--- config.mk ---
export PLATFORM = asap7
export DESIGN_NAME = cdb_arbiter
export DESIGN_NICKNAME = d
export VERILOG_FILES = /design/src/rtl/tomasulo_pkg.sv /design/src/rtl/cdb_arbiter_chk.sv /design/src/rtl/rr_arbiter.sv /design/src/rtl/cdb_arbiter.sv
export SDC_FILE = /design/constraint.sdc
export NUM_CORES = 1
export LEC_CHECK = 0
export ABC_CLOCK_PERIOD_IN_PS = 420
export BUFFER_PORTS_ARGS = -buffer_cell BUFx3_ASAP7_75t_R
export CAP_MARGIN = 0
export CELL_PAD_IN_SITES_DETAIL_PLACEMENT = 1
export CELL_PAD_IN_SITES_GLOBAL_PLACEMENT = 2
export CORE_MARGIN = 2.5
export CORE_UTILIZATION = 39
export CORNER = TC
export CTS_CLUSTER_DIAMETER = 30
export DETAILED_ROUTE_END_ITERATION = 8
export PLACE_DENSITY = 0.82
export SYNTH_ARGS = -nofsm -noshare
export SYNTH_HDL_FRONTEND = slang
export SYNTH_SLANG_ARGS = --single-unit
--- constraint.sdc ---
# times in ps, capacitances in fF
create_clock -name clk -period 420 [get_ports clk]
set_input_delay 84 -clock clk [delete_from_list [all_inputs] [get_ports clk]]
set_output_delay 84 -clock clk [all_outputs]
set_load 1 [all_outputs]
--- src/rtl/tomasulo_pkg.sv ---
// tomasulo_pkg: shared constants for the Tomasulo core slice.
//   LABEL_W / DATA_W : default result label and data widths
//   LABEL_NONE       : label value meaning "no dependency"; never broadcast
//   res_station_dst_e: station field of a label, {station[1:0], entry[1:0]}
package tomasulo_pkg;

    localparam int LABEL_W = 4;
    localparam int DATA_W  = 32;

    localparam logic [LABEL_W-1:0] LABEL_NONE = 4'h0;

    typedef enum logic [1:0] {
        STN_NONE = 2'b00,
        STN_ADD  = 2'b01,
        STN_MUL  = 2'b10,
        STN_LD   = 2'b11
    } res_station_dst_e;

endpackage

--- src/rtl/cdb_arbiter_chk.sv ---
// cdb_arbiter_chk: simulation checker, reports reserved label 0 being handed
// over by an FU (such results are dropped by cdb_arbiter).
//   clk, nRST : clock and reset of the arbiter
//   fu_valid, fu_ready, fu_label : the FU handshake being observed
module cdb_arbiter_chk #(
    parameter int NUM_FU  = 3,
    parameter int LABEL_W = 4
) (
    input logic                        clk,
    input logic                        nRST,
    input logic [NUM_FU-1:0]           fu_valid,
    input logic [NUM_FU-1:0]           fu_ready,
    input logic [NUM_FU*LABEL_W-1:0]   fu_label
);

    // Any accepted transfer must carry a real producer label.
    always @(posedge clk) begin
        for (int i = 0; i < NUM_FU; i++) begin
            if (nRST && fu_valid[i] && fu_ready[i]) begin
                assert (fu_label[i*LABEL_W +: LABEL_W] != {LABEL_W{1'b0}})
                else $error("cdb_arbiter: FU%0d offered reserved label 0, result dropped", i);
            end
        end
    end

endmodule

--- src/rtl/rr_arbiter.sv ---
// rr_arbiter: purely combinational round-robin pick.
//   req     : requesters
//   ptr     : index of the highest-priority requester
//   gnt     : one-hot grant (zero when nothing requests)
//   gnt_idx : binary index of the granted requester
//   any     : at least one requester present
module rr_arbiter #(
    parameter int N     = 3,
    parameter int PTR_W = (N > 1) ? $clog2(N) : 1
) (
    input  logic [N-1:0]     req,
    input  logic [PTR_W-1:0] ptr,
    output logic [N-1:0]     gnt,
    output logic [PTR_W-1:0] gnt_idx,
    output logic             any
);

    logic [2*N-1:0] dbl_s;
    logic [N-1:0]   rot_s;
    logic [PTR_W-1:0] off_s;
    logic [PTR_W:0]   sum_s;

    // Rotate so ptr sits at bit 0, find the first set bit, then map back.
    always_comb begin
        dbl_s = {req, req} >> ptr;
        rot_s = dbl_s[N-1:0];
        off_s = {PTR_W{1'b0}};
        // Scan downwards so the lowest rotated position wins.
        for (int k = N - 1; k >= 0; k--) begin
            if (rot_s[k]) begin
                off_s = PTR_W'(k);
            end else begin
                off_s = off_s;
            end
        end
        sum_s = {1'b0, ptr} + {1'b0, off_s};
        if (sum_s >= (PTR_W+1)'(N)) begin
            sum_s = sum_s - (PTR_W+1)'(N);
        end else begin
            sum_s = sum_s;
        end
        gnt_idx = sum_s[PTR_W-1:0];
        any     = |req;
        if (any) begin
            gnt = N'(1) << gnt_idx;
        end else begin
            gnt = {N{1'b0}};
        end
    end

endmodule

--- src/rtl/cdb_arbiter.sv ---
// cdb_arbiter: shares the common data bus between the functional units.
// Each FU parks one result in its own holding slot via valid/ready; a
// round-robin arbiter drains one slot per cycle onto BCEN/BClabel/BCdata.
//   clk, nRST          : clock, asynchronous active-low reset
//   fu_valid/label/data: per-FU result offer (label/data packed by FU index)
//   fu_ready           : per-FU offer accepted this cycle
//   BCEN/BClabel/BCdata: broadcast to reservation stations and status table
//   bc_grant           : one-hot slot being drained this cycle
// Build options:
//   CDB_OUTREG_EN  : register BCEN/BClabel/BCdata (one extra cycle latency)
//   CDB_ARBITER_CHK: attach the reserved-label simulation checker
module cdb_arbiter #(
    parameter int NUM_FU  = 3,
    parameter int LABEL_W = tomasulo_pkg::LABEL_W,
    parameter int DATA_W  = tomasulo_pkg::DATA_W
) (
    input  logic                       clk,
    input  logic                       nRST,
    input  logic [NUM_FU-1:0]          fu_valid,
    input  logic [NUM_FU*LABEL_W-1:0]  fu_label,
    input  logic [NUM_FU*DATA_W-1:0]   fu_data,
    output logic [NUM_FU-1:0]          fu_ready,
    output logic                       BCEN,
    output logic [LABEL_W-1:0]         BClabel,
    output logic [DATA_W-1:0]          BCdata,
    output logic [NUM_FU-1:0]          bc_grant
);

    import tomasulo_pkg::*;

    localparam int PTR_W = $clog2(NUM_FU);

    logic [NUM_FU-1:0]  hold_valid_r;
    logic [LABEL_W-1:0] hold_label_r [NUM_FU];
    logic [DATA_W-1:0]  hold_data_r  [NUM_FU];
    logic [PTR_W-1:0]   rr_ptr_r;

    logic [NUM_FU-1:0]  gnt_s;
    logic [PTR_W-1:0]   gnt_idx_s;
    logic               any_s;
    logic [NUM_FU-1:0]  load_s;
    logic [PTR_W-1:0]   ptr_nxt_s;
    logic [LABEL_W-1:0] sel_label_s;
    logic [DATA_W-1:0]  sel_data_s;

    rr_arbiter #(
        .N     (NUM_FU),
        .PTR_W (PTR_W)
    ) u_rr (
        .req     (hold_valid_r),
        .ptr     (rr_ptr_r),
        .gnt     (gnt_s),
        .gnt_idx (gnt_idx_s),
        .any     (any_s)
    );

    // An occupied slot can only take new data in the cycle it drains.
    assign fu_ready = ~hold_valid_r | gnt_s;
    assign bc_grant = gnt_s;

    // Accepted offers are written only when they carry a real label;
    // a LABEL_NONE offer completes the handshake but is discarded.
    always_comb begin
        load_s = {NUM_FU{1'b0}};
        for (int i = 0; i < NUM_FU; i++) begin
            load_s[i] = fu_valid[i] & fu_ready[i]
                      & (fu_label[i*LABEL_W +: LABEL_W] != LABEL_W'(LABEL_NONE));
        end
    end

    // One-hot AND-OR select of the granted slot; zero when nothing is granted.
    always_comb begin
        sel_label_s = {LABEL_W{1'b0}};
        sel_data_s  = {DATA_W{1'b0}};
        for (int i = 0; i < NUM_FU; i++) begin
            sel_label_s = sel_label_s | (hold_label_r[i] & {LABEL_W{gnt_s[i]}});
            sel_data_s  = sel_data_s  | (hold_data_r[i]  & {DATA_W{gnt_s[i]}});
        end
    end

    // Priority moves just past the winner; it holds when the bus is idle.
    always_comb begin
        if (!any_s) begin
            ptr_nxt_s = rr_ptr_r;
        end else if (gnt_idx_s == PTR_W'(NUM_FU - 1)) begin
            ptr_nxt_s = {PTR_W{1'b0}};
        end else begin
            ptr_nxt_s = gnt_idx_s + PTR_W'(1);
        end
    end

    // Holding slots and round-robin pointer.
    always_ff @(posedge clk or negedge nRST) begin
        if (!nRST) begin
            hold_valid_r <= {NUM_FU{1'b0}};
            rr_ptr_r     <= {PTR_W{1'b0}};
            for (int i = 0; i < NUM_FU; i++) begin
                hold_label_r[i] <= {LABEL_W{1'b0}};
                hold_data_r[i]  <= {DATA_W{1'b0}};
            end
        end else begin
            rr_ptr_r <= ptr_nxt_s;
            for (int i = 0; i < NUM_FU; i++) begin
                if (load_s[i]) begin
                    hold_valid_r[i] <= 1'b1;
                    hold_label_r[i] <= fu_label[i*LABEL_W +: LABEL_W];
                    hold_data_r[i]  <= fu_data[i*DATA_W +: DATA_W];
                end else if (gnt_s[i]) begin
                    hold_valid_r[i] <= 1'b0;
                end
            end
        end
    end

`ifdef CDB_OUTREG_EN
    logic               bcen_r;
    logic [LABEL_W-1:0] bclabel_r;
    logic [DATA_W-1:0]  bcdata_r;

    // Broadcast register, loaded with the winner at the edge that drains it.
    always_ff @(posedge clk or negedge nRST) begin
        if (!nRST) begin
            bcen_r    <= 1'b0;
            bclabel_r <= {LABEL_W{1'b0}};
            bcdata_r  <= {DATA_W{1'b0}};
        end else begin
            bcen_r    <= any_s;
            bclabel_r <= sel_label_s;
            bcdata_r  <= sel_data_s;
        end
    end

    assign BCEN    = bcen_r;
    assign BClabel = bclabel_r;
    assign BCdata  = bcdata_r;
`else
    assign BCEN    = any_s;
    assign BClabel = sel_label_s;
    assign BCdata  = sel_data_s;
`endif

`ifdef CDB_ARBITER_CHK
    cdb_arbiter_chk #(
        .NUM_FU  (NUM_FU),
        .LABEL_W (LABEL_W)
    ) u_chk (
        .clk      (clk),
        .nRST     (nRST),
        .fu_valid (fu_valid),
        .fu_ready (fu_ready),
        .fu_label (fu_label)
    );
`endif

endmodule

==> summary.md, run 1 <==
| Metric | Value |
|---|---|
| Status | `completed` |
| Internal Power | `0.001366 W` |
| Maximum net fanout on the critical path | `10` |
| Power Density | `19,790 mW/mm2` |
| Routed Antenna Nets | `0` |
| Via/cell ratio | `7.293` |
| Port Buffers | `155` |
| Final period utilization | `99.23%` |
| CP startpoint kind | `flop` |
| Dominant cell type by area after synthesis | `DFFASRHQNx1` |
| Switch Pwr | `0.0007574 W` |
| # rows | `52` |
| Die footprint | `380.0 um2` |
| Mapped cell area | `81.94 um2` |
| Combinational share of power | `50.2%` |
| First-pass GRT wire length | `3607 um` |
| Final routed DRC violation total | `0` |
| First-pass iteration count of the detailed router | `4` |
| Effective utilization at floorplan | `40.48%` |
| WP data arrival | `333 ps` |
| GRT Residual Overflow | `0` |
| Clock sink count | `113` |
| Length in cells of the worst reg-to-reg path | `6` |
| Max-cap violations | `0` |
| Total Power | `0.002124 W` |
| Yosys top cell area share | `52.28%` |
| Reg clk slew, reported paths | `14 ps` |
| Initial DRC count | `156` |
| CTS tree | `done` |
| Yosys reg bits | `113` |
| CP Launch Point | `rr_ptr_r[0]` |
| RR Startpoint | `rr_ptr_r[0]` |
| Cell variety after synth | `27` |
| Final Max Slew Viols | `0` |
| RSZ-0062 raised after global routing | `yes` |
| Relative slew slack | `35.99%` |
| Setup CP Type | `flop to primary output` |
| Slew @ Worst Pin | `204.8 ps` |
| Clock power share | `18.4%` |
| Leak pwr | `75.58 nW` |
| Root Driver | `BUFx4` |
| Reg-to-Reg End | `hold_data_r[65]` |
| Worst path required time | `336 ps` |
| Average wire per standard cell | `2.753 um` |
| Maximum vdd drop | `5337 uV` |
| Mapped Cells | `515` |
| Register area share after synthesis | `52.28%` |
| Final hold slack | `21.12 ps` |
| Synthesis Warnings | `1` |
| Switching share of total power | `35.66%` |
| Final hold vios | `0` |
| Die width | `19.49 um` |
| R2r setup slk | `81 ps` |
| Diodes inserted | `0` |
| Register share of total power | `31.4%` |
| Layout overhead on the synthesized area | `31.00%` |
| Placer Congestion | `0.5408` |
| CP endpoint kind | `primary output` |
| DP HPWL | `1681 um` |
| Core area | `202.4 um2` |
| Via count | `6,549` |
| Largest net degree at the start of global routing | `114` |
| Share of layout cells above drive strength 1 | `42.70%` |
| GRT Util Overall | `7.600%` |
| WL final | `2472 um` |
| Fill cell count | `1,354` |
| Fmax | `2.399 GHz` |
| Vias in the first global route | `6,061` |
| Worst skew pair latency | `82 ps` |
| I/O Pins | `156` |
| Layout Nets | `894` |
| Final setup fails | `0` |
| Synth top area cells | `DFFASRHQNx1 52%, OA21x2 8.0%, NAND2x1 7.5%` |
| Die Span Y | `19.49 um` |
| H-tree levels | `4` |
| CTS buffer count | `17` |
| Max Buffers Root-to-Sink | `2` |
| Post-Route Skew | `4.385 ps` |
| Final Critical Period | `416.8 ps` |
| Hold crit path type | `input port to asynchronous set/reset pin` |
| Syn Area/Cell | `0.1591 um2` |
[worst max-delay path by stage]
stage                     slack (ps)  depth (start not counted)         end
after global placement            72                          6  BCdata[11]
after global routing             -12                          6  BCdata[28]
final                              3                          6  BCdata[28]
after detailed placement          65                          6  BCdata[20]
after CTS                          3                          6  BCdata[20]
after floorplan                   99                          7  BCdata[10]
[metrics by stage]
stage	worst slack, ps	setup TNS [ps]	cell area (um2)	util [%]	instances
detailed placement	64.68	0	100.0	49.40	854
floorplan	98.55	0	86.84	-	627
CTS	2.913	0	106.5	52.60	893
global placement	71.79	0	100.0	49.40	854
global route	-11.59	-280.8	107.3	53.03	898
finish	3.221	0	107.3	53.03	898
[layout by cell type, fill, tap and decap left out, drive strengths merged]
cell type  instances
BUF              202
DFFASRHQN        113
TIEHI            113
NAND2             71
OA21              64
INV               56
AO21              38
OAI21             37
OA33              36
AND3              34
AO32              12
OR2                4
AND2               4
OR4                3
NOR2               2
AO31               2
OR3                1
AOI22              1
OA211              1
[synthesized netlist by cell type]
| cell | n |
|---|---|
| TIEHIx1 | 1 |
| AO21x2 | 14 |
| DFFASRHQNx1 | 113 |
| AO32x1 | 12 |
| NAND2x1 | 70 |
| OR4x1 | 3 |
| NAND2x2 | 1 |
| AND3x1 | 34 |
| OR3x1 | 1 |
| AND2x2 | 2 |
| OA211x2 | 1 |
| AO31x2 | 2 |
| BUFx6f | 7 |
| NOR2x1 | 2 |
| BUFx12f | 4 |
| BUFx4f | 3 |
| OR2x6 | 1 |
| BUFx3 | 8 |
| AO21x1 | 24 |
| BUFx2 | 22 |
| AND2x4 | 1 |
| INVx2 | 3 |
| INVx1 | 48 |
| AOI22x1 | 1 |
| OA21x2 | 64 |
| OAI21x1 | 37 |
| OA33x2 | 36 |
[sequential cells by signal (all words and copies together) (netlist names)]
name,cells
rr_ptr_r,2
hold_label_r,12
hold_valid_r,3
hold_data_r,96
[area by class of cell]
class	instances	area, um2	share of cell area, %
Tie cell	113	4.943	4.605
Clock inverter	5	0.3937	0.3667
Sequential cell	113	42.84	39.91
Tap cell	104	3.033	2.825
Clock buffer	27	5.190	4.836
Inverter	51	2.289	2.133
Timing Repair Buffer	175	15.83	14.75
Multi-Input combinational cell	310	32.82	30.58
[kinds of logic (layout without fill, tap and decap cells)]
logic type / Yosys count / count (layout) / share of synthesized area [%]
other cells: 1 / 113 / 0.05338
simple gates: 115 / 119 / 12.58
compound gates: 191 / 191 / 26.55
buf+inv: 95 / 258 / 8.541
flops: 113 / 113 / 52.28
[power groups by stage]
stage          Combinational, W  Clock, W  Sequential (W)
4_1_cts                 0.00104  0.000396        0.000667
2_1_floorplan          0.000789         0        0.000655
6_report                0.00107  0.000391        0.000667
5_1_grt                 0.00112  0.000409        0.000677
3_5_place_dp            0.00100         0        0.000675
3_3_place_gp           0.000991         0        0.000672
[repair_timing]
action,CTS,global route
gates resized for setup,7,6
hold buffers,0,0
pin swaps,2,7
setup endpoints to repair,37,37
setup buffers,5,2
gates cloned,2,3
hold endpoints to repair,0,0
[routing by layer]
layer / global-route usage (%) / up-vias / wire length [um]
M7: 0 / - / 0
M3: 12.61 / 495 / 1027
M4: 5.138 / 116 / 361
M5: 4.502 / 2 / 209
M1: - / 2251 / -
M2: 15.77 / 3685 / 874
M6: 0 / 0 / 0
[critical path, stage by stage (launching register included)]
cell	delay, ps
DFFASRHQNx1	73
INVx2	14
OA211x2	50
OR2x6	37
OA33x2	41
OAI21x1	10
BUFx3	21
Power figures use the tool's default switching activity.
==> inputs of run 2 (changes only) <==
--- a/config.mk
+++ b/config.mk
@@ -5,17 +5,17 @@
 export SDC_FILE = /design/constraint.sdc
 export NUM_CORES = 1
 export LEC_CHECK = 0
+export ABC_AREA = 1
 export ABC_CLOCK_PERIOD_IN_PS = 420
 export BUFFER_PORTS_ARGS = -buffer_cell BUFx3_ASAP7_75t_R
 export CAP_MARGIN = 0
 export CELL_PAD_IN_SITES_DETAIL_PLACEMENT = 1
 export CELL_PAD_IN_SITES_GLOBAL_PLACEMENT = 2
-export CORE_MARGIN = 2.5
-export CORE_UTILIZATION = 39
+export CORE_UTILIZATION = 40
 export CORNER = TC
 export CTS_CLUSTER_DIAMETER = 30
 export DETAILED_ROUTE_END_ITERATION = 8
-export PLACE_DENSITY = 0.82
+export PLACE_DENSITY = 0.84
 export SYNTH_ARGS = -nofsm -noshare
 export SYNTH_HDL_FRONTEND = slang
 export SYNTH_SLANG_ARGS = --single-unit
==> run 2 against run 1 <==
Compared with the run above: the run now ends with negative setup slack unresolved; fmax fell by 21%; global-route usage grew 1.9 points; die area decreased by 11%; non-clock buffer count up 56; critical path depth up 7; clock skew up 2.0 ps; flip-flop and latch count did not move; sequential share of layout area down 9.6 points; register-to-register slack got worse by 77 ps; utilization is 0.25 points higher; critical path type unchanged; largest cell class is now multi-input combinational cells.
==> summary.md, run 2 <==
| Metric | Value |
|---|---|
| Post-Route Skew | `6.412 ps (+2.027 ps)` |
| GRT Util Overall | `9.492% (+1.9 points)` |
| Multi-input logic area | `55.01 um2 (+68%)` |
| First-pass GRT wire length | `4090 um (+13%)` |
| Final setup fails | `42 (+42)` |
| Slew @ Worst Pin | `167.9 ps (-36.91 ps)` |
| Worst path required time | `336 ps (about the same)` |
| Ys flop type | `DFFASRHQNx1` |
| Count leader, synth | `NAND2x1` |
| Synth top area cells | `DFFASRHQNx1 40%, NAND2x1 14%, OAI21x1 12%` |
| Status | `finished with violations` |
| Final Critical Period | `529.6 ps (+112.9 ps)` |
| Syn Area/Cell | `0.1314 um2 (-17%)` |
| Inst Count DP | `1,210 (+42%)` |
| Max Buffers Root-to-Sink | `2 (unchanged)` |
| First-pass iteration count of the detailed router | `3 (-1)` |
| Routed wl M3 | `1225 um (+19%)` |
| Failing checks | `negative setup slack` |
| Reg area | `42.84 um2 (unchanged)` |
| RSZ-0062 raised after global routing | `yes` |
| Synthesis Warnings | `1 (unchanged)` |
| Die footprint | `339.3 um2 (-11%)` |
| WL M2 | `1111 um (+27%)` |
| Worst skew pair latency | `85 ps (+3 ps)` |
| Via count | `7,894 (+21%)` |
| Relative slew slack | `47.53% (+12 points)` |
| RR Startpoint | `rr_ptr_r[0]` |
| Length in cells of the worst reg-to-reg path | `16 (+10)` |
| Cell Area, Placed | `131.1 um2 (+31%)` |
| WL final | `2643 um (+6.9%)` |
| Final hold vios | `0 (unchanged)` |
| CTS tree | `done` |
| DP HPWL | `1963 um (+17%)` |
| Fmax | `1.888 GHz (-21%)` |
| Yosys reg bits | `113 (unchanged)` |
| Share of layout cells above drive strength 1 | `26.88% (-16 points)` |
| Vias in the first global route | `7,653 (+26%)` |
| # rows | `60 (+15%)` |
| H-tree levels | `4 (unchanged)` |
| Top post-synthesis cells by count | `167 x NAND2x1, 118 x INVx1, 115 x OAI21x1` |
| Clock sink count | `113 (unchanged)` |
| Port Buffers | `155 (unchanged)` |
| CP Capture Point | `BCdata[9]` |
| Final period utilization | `126.1% (+27 points)` |
| Reg with most FFs | `hold_data_r` |
| Final routed DRC violation total | `0 (unchanged)` |
| Post-synth ARST share | `100.0% (unchanged)` |
| CTS buffer count | `17 (unchanged)` |
| WP data arrival | `446 ps (+113 ps)` |
| Via/cell ratio | `6.255 (-14%)` |
| CP Launch Point | `rr_ptr_r[0]` |
| Root Driver | `BUFx4` |
| Layout overhead on the synthesized area | `30.95% (about the same)` |
| Dominant cell type by area after synthesis | `DFFASRHQNx1` |
| M4 WL | `194 um (-46%)` |
| Effective utilization at floorplan | `40.69% (+0.21 points)` |
| Core area | `265.1 um2 (+31%)` |
| Routed Antenna Nets | `0 (unchanged)` |
| Commonest non-fill, non-tap cell in the layout | `BUFx3` |
| CP endpoint kind | `primary output` |
| Fin Setup TNS | `-4269 ps (-4269 ps)` |
| Hold crit path type | `input port to asynchronous set/reset pin` |
| Most frequent cells in the layout | `186 x BUFx3, 162 x NAND2x1, 115 x OAI21x1, 113 x DFFASRHQNx1, 113 x TIEHIx1` |
| Mapped Cells | `821 (+59%)` |
| Register area share after synthesis | `39.72% (-13 points)` |
| Initial DRC count | `123 (-21%)` |
| Yosys top cell area share | `39.72% (-13 points)` |
| Average wire per standard cell | `2.094 um (-24%)` |
| Layout Nets | `1,242 (+39%)` |
| Die Span Y | `18.42 um (-5.5%)` |
| Max FFs per register | `96 (unchanged)` |
| Reg clk slew, reported paths | `16 ps (+2 ps)` |
| Reg-to-Reg End | `hold_data_r[13]` |
| Mapped cell area | `107.8 um2 (+32%)` |
| CP startpoint kind | `flop` |
| GRT Residual Overflow | `0 (unchanged)` |
| R2r setup slk | `4 ps (-77 ps)` |
| Fill cell count | `1,892 (+40%)` |
| I/O Pins | `156 (unchanged)` |
| Diodes inserted | `0 (unchanged)` |
| Post-route cell area | `141.2 um2 (+32%)` |
| Placer Congestion | `0.5355 (-0.98%)` |
| Setup CP Type | `flop to primary output` |
| Max-cap violations | `0 (unchanged)` |
| Cell variety after synth | `28 (+3.7%)` |
| Final Max Slew Viols | `0 (unchanged)` |
| Maximum net fanout on the critical path | `8 (-2)` |
| Non-filler instance count after layout | `1,262 (+41%)` |
| Largest net degree at the start of global routing | `53 (-54%)` |
| Worst setup slack after layout | `-109.6 ps (-112.9 ps)` |
| Die width | `18.42 um (-5.5%)` |
| Top Registers | `hold_data_r (96), hold_label_r (12), hold_valid_r (3)` |
run 2: cell types whose count changed after synthesis, sizes merged, moves of 60 or more:
cell,previous run,this run
INV,51,122
NOR2,2,112
OAI21,37,115
OA21,64,4
NAND2,71,172
run 2: repair_timing:
action / in CTS / in global routing
endpoints found under the setup margin: 42 / 112
pin swaps: 39 / 14
cloned: 3 / 5
endpoints found under the hold margin: 0 / 0
setup buffers: 12 / 4
resized for setup: 30 / 33
hold buffers: 0 / 0
run 2: worst min-delay path by stage:
stage,endpoint,slack (ps),cells past startpoint
after detailed placement,hold_data_r[84],69,3
final,hold_data_r[13],6,1
after global routing,hold_data_r[13],0.3,1
after CTS,hold_data_r[13],6,1
after global placement,hold_data_r[69],68,3
after floorplan,hold_data_r[0],63,0
run 2: area by class of cell:
type,instances,share of cell area [%]
clock buffers,18,2.437
inverters,122,4.037
multi-input cells,531,38.95
tie cells,113,3.500
well taps,120,2.478
flip-flops and latches,113,30.33
repair buffers,231,16.59
clock inverters,14,1.673
run 2: cell families after synthesis:
| kind of cell | count (synthesis) | synth area share, % |
|---|---|---|
| other cells | 1 | 0.04056 |
| flops | 113 | 39.72 |
| simple gates | 362 | 32.63 |
| buf+inv | 176 | 10.26 |
| compound gates | 166 | 16.90 |
| xor+xnor | 3 | 0.4461 |
run 2: worst max-delay path, stage by stage, from the launching register on:
cell         delay (ps)
DFFASRHQNx1          60
BUFx6f               31
BUFx6f               22
OAI21x1              17
NAND2x1              16
AOI21x1              18
XOR2x2               32
XOR2x2               42
NAND2x2              26
BUFx6f               30
NOR2x1               12
NOR2x1               14
NAND2x1              17
BUFx3                21
run 2: metrics by stage:
stage          hold slack [ps]  util [%]  worst slack, ps
6_report                 6.171     53.28           -109.6
5_1_grt                 0.2604     53.28           -130.2
4_1_cts                  5.624     52.52           -109.2
3_5_place_dp             68.57     49.47           -20.55
3_3_place_gp             68.07     49.47           -16.01
2_1_floorplan            62.84         -           -4.661
run 2: routing by layer:
metal	vias to the layer above	global-route usage (%)	share of wire (%)
M7	-	0	0
M6	0	0	0
M5	0	3.086	4.2
M4	108	2.304	7.3
M3	411	17.27	46
M2	4293	24.31	42
M1	3082	-	-
Power of run 2 is not shown: default switching activity piles up to over one toggle a cycle in this logic, so the estimate is an artifact.
==> inputs of run 3 (changes only) <==
--- a/config.mk
+++ b/config.mk
@@ -5,17 +5,17 @@
 export SDC_FILE = /design/constraint.sdc
 export NUM_CORES = 1
 export LEC_CHECK = 0
-export ABC_AREA = 1
 export ABC_CLOCK_PERIOD_IN_PS = 420
 export BUFFER_PORTS_ARGS = -buffer_cell BUFx3_ASAP7_75t_R
 export CAP_MARGIN = 0
 export CELL_PAD_IN_SITES_DETAIL_PLACEMENT = 1
 export CELL_PAD_IN_SITES_GLOBAL_PLACEMENT = 2
-export CORE_UTILIZATION = 40
+export CORE_MARGIN = 1.5
+export CORE_UTILIZATION = 39
 export CORNER = TC
 export CTS_CLUSTER_DIAMETER = 30
 export DETAILED_ROUTE_END_ITERATION = 8
-export PLACE_DENSITY = 0.84
+export PLACE_DENSITY = 0.82
 export SYNTH_ARGS = -nofsm -noshare
 export SYNTH_HDL_FRONTEND = slang
 export SYNTH_SLANG_ARGS = --single-unit
==> run 3 against run 2 <==
Compared with the run above: the flow now finishes without violations; critical path type unchanged; worst setup slack improved by 120 ps; worst hold slack improved by 11 ps; sequential share of layout area rose by 9.7 points; cell count fell by 29%; critical endpoint is now BCdata[21].
==> summary.md, run 3 (synthesis gave the netlist of run 1 again) <==
| Metric | Value |
|---|---|
| Status | `completed` |
| Root Driver | `BUFx4` |
| CP startpoint kind | `flop` |
| Fin Setup TNS | `0 ps (+4269 ps)` |
| Layout Nets | `891 (-28%)` |
| Final hold vios | `0 (unchanged)` |
| Clock sink count | `113 (unchanged)` |
| Via/cell ratio | `7.089 (+13%)` |
| Diodes inserted | `0 (unchanged)` |
| Worst path required time | `336 ps (about the same)` |
| Final Critical Period | `413.7 ps (-116.0 ps)` |
| Most frequent cells in the layout | `166 x BUFx3, 113 x DFFASRHQNx1, 113 x TIEHIx1, 70 x NAND2x1, 64 x OA21x2` |
| Final setup fails | `0 (-100%)` |
| Via count | `6,359 (-19%)` |
| H-tree levels | `4 (unchanged)` |
| Effective utilization at floorplan | `39.57% (-1.1 points)` |
| Port Buffers | `155 (unchanged)` |
| Bufs and invs on worst path | `2 (-2)` |
| Largest net degree at the start of global routing | `114 (+120%)` |
| Total Power | `0.002081 W` |
| Max incr delay on CP | `64 ps (+3 ps)` |
| CTS buffer count | `17 (unchanged)` |
| # rows | `53 (-12%)` |
| Die footprint | `306.0 um2 (-9.8%)` |
| Max FFs per register | `96 (unchanged)` |
| Maximum vdd drop | `4437 uV` |
| Fmax | `2.417 GHz (+28%)` |
| WL final | `2182 um (-17%)` |
| Final period utilization | `98.49% (-28 points)` |
| Share of layout cells above drive strength 1 | `42.48% (+16 points)` |
| I/O Pins | `156 (unchanged)` |
| Crit-path cells | `INVx2 -> OA211x2 -> OR2x6 -> OA33x2 -> OAI21x1 -> BUFx3` |
| Cts hold-fix bufs | `0 (unchanged)` |
| Max Buffers Root-to-Sink | `2 (unchanged)` |
| Relative slew slack | `53.80% (+6.3 points)` |
| Maximum net fanout on the critical path | `19 (+11)` |
| Placer Congestion | `0.5413 (+1.1%)` |
| Routed Antenna Nets | `0 (unchanged)` |
| Die width | `17.49 um (-5.0%)` |
| Final routed DRC violation total | `0 (unchanged)` |
| Final Max Slew Viols | `0 (unchanged)` |
| Setup CP Type | `flop to primary output` |
| Final hold slack | `17.02 ps (+10.85 ps)` |
| WP data arrival | `330 ps (-116 ps)` |
| Layout overhead on the synthesized area | `30.75%` |
| Post-Route Skew | `5.275 ps (-1.137 ps)` |
| Reg with most FFs | `hold_data_r` |
| Initial DRC count | `183 (+49%)` |
| Power Density | `19,430 mW/mm2` |
| Leak pwr | `75.34 nW` |
| Reg clk slew, reported paths | `14 ps (-2 ps)` |
| Commonest non-fill, non-tap cell in the layout | `BUFx3` |
| First-pass GRT wire length | `3304 um (-19%)` |
| Slowest CP cell | `DFFASRHQNx1` |
| Vias in the first global route | `6,103 (-20%)` |
| Die Span Y | `17.49 um (-5.0%)` |
| CTS tree | `done` |
| Top Registers | `hold_data_r (96), hold_label_r (12), hold_valid_r (3)` |
| GRT Residual Overflow | `0 (unchanged)` |
| Average wire per standard cell | `2.433 um (+16%)` |
| Max-cap violations | `0 (unchanged)` |
| Hold crit path type | `input port to asynchronous set/reset pin` |
| Slew @ Worst Pin | `147.8 ps (-20.08 ps)` |
| Worst skew pair latency | `83 ps (-2 ps)` |
| Core area | `207.1 um2 (-22%)` |
| DP HPWL | `1507 um (-23%)` |
| GRT Util Overall | `8.520% (-0.97 points)` |
| RSZ-0062 raised after global routing | `yes` |
| First-pass iteration count of the detailed router | `4 (+1)` |
| CP endpoint kind | `primary output` |
| Crit path max-delay family | `compound AO/OA/AOI/OAI gates` |
==> run 3: changes by cell type in the layout (fill, tap and decap cells not counted), sizes merged, moves of 4 or more <==
cell     change
NAND2      -101
OA33        +36
BUF         -48
AND3        +33
OAI21       -78
AO32        +12
CKINVDC      -4
OR4         -33
AOI21        -8
INV         -76
NAND3       -36
AND2         +4
NOR2       -110
OA21        +60
==> run 3: final cells by class <==
class | count | area, um2
fill | 1368 | 99.96
tap | 106 | 3.091
clock inverter | 5 | 0.4082
timing repair buffer | 174 | 16.01
multi-input combinational | 308 | 32.47
tie | 113 | 4.943
clock buffer | 27 | 5.088
inverter | 51 | 2.289
sequential | 113 | 42.84
==> run 3: where the power goes <==
part	leakage, nW	switching [W]	internal (W)	total, W
clock	7.95	0.000137	0.000251	0.000387
combinational	46.8	0.000488	0.000541	0.00103
sequential	20.6	0.000116	0.000549	0.000665
total	75.3	0.000740	0.00134	0.00208
==> run 3: worst paths after layout <==
check / from / to / slack, ps / depth (start not counted)
worst min-delay path: nRST / hold_data_r[8] / 17 / 2
worst max-delay path: hold_valid_r[2] / BCdata[21] / 6 / 6
worst max register to register: rr_ptr_r[0] / hold_data_r[48] / 97 / 6
min in group clk: fu_data[90] / hold_data_r[26] / 22 / 2
max in group asynchronous: nRST / hold_data_r[91] / 292 / 3
worst min register to register: hold_data_r[26] / hold_data_r[26] / 70 / 2
==> run 3: layer usage <==
metal | global-route usage (%) | wire length, um | vias up
M3 | 15.80 | 995 | 469
M6 | 0 | 0 | 0
M2 | 19.32 | 835 | 3536
M7 | 0 | 0 | -
M1 | - | - | 2243
M5 | 3.177 | 114 | 0
M4 | 3.786 | 237 | 111
==> run 3: worst register-to-register path, delay by kind of cell (launching register included) <==
kind / cells / stage delay (ps)
buffers and inverters: 2 / 79
AO/OA/AOI/OAI: 3 / 101
flip-flops: 1 / 73
AND/OR/NAND/NOR: 1 / 52
==> run 3: repair_timing <==
item / in CTS / in global routing
cloned: 1 / 1
setup buffers: 3 / 1
gates resized for setup: 3 / 8
endpoints found under the setup margin: 37 / 37
pin swaps: 0 / 2
==> run 3: through the flow <==
step,setup WS (ps),instance area [um2],instances,utilization [%]
2_1_floorplan,98.55,86.84,627,-
3_3_place_gp,74.92,100.3,858,48.43
3_5_place_dp,70.07,100.3,858,48.43
4_1_cts,1.041,106.3,894,51.34
5_1_grt,-3.890,107.1,897,51.73
6_report,6.329,107.1,897,51.73
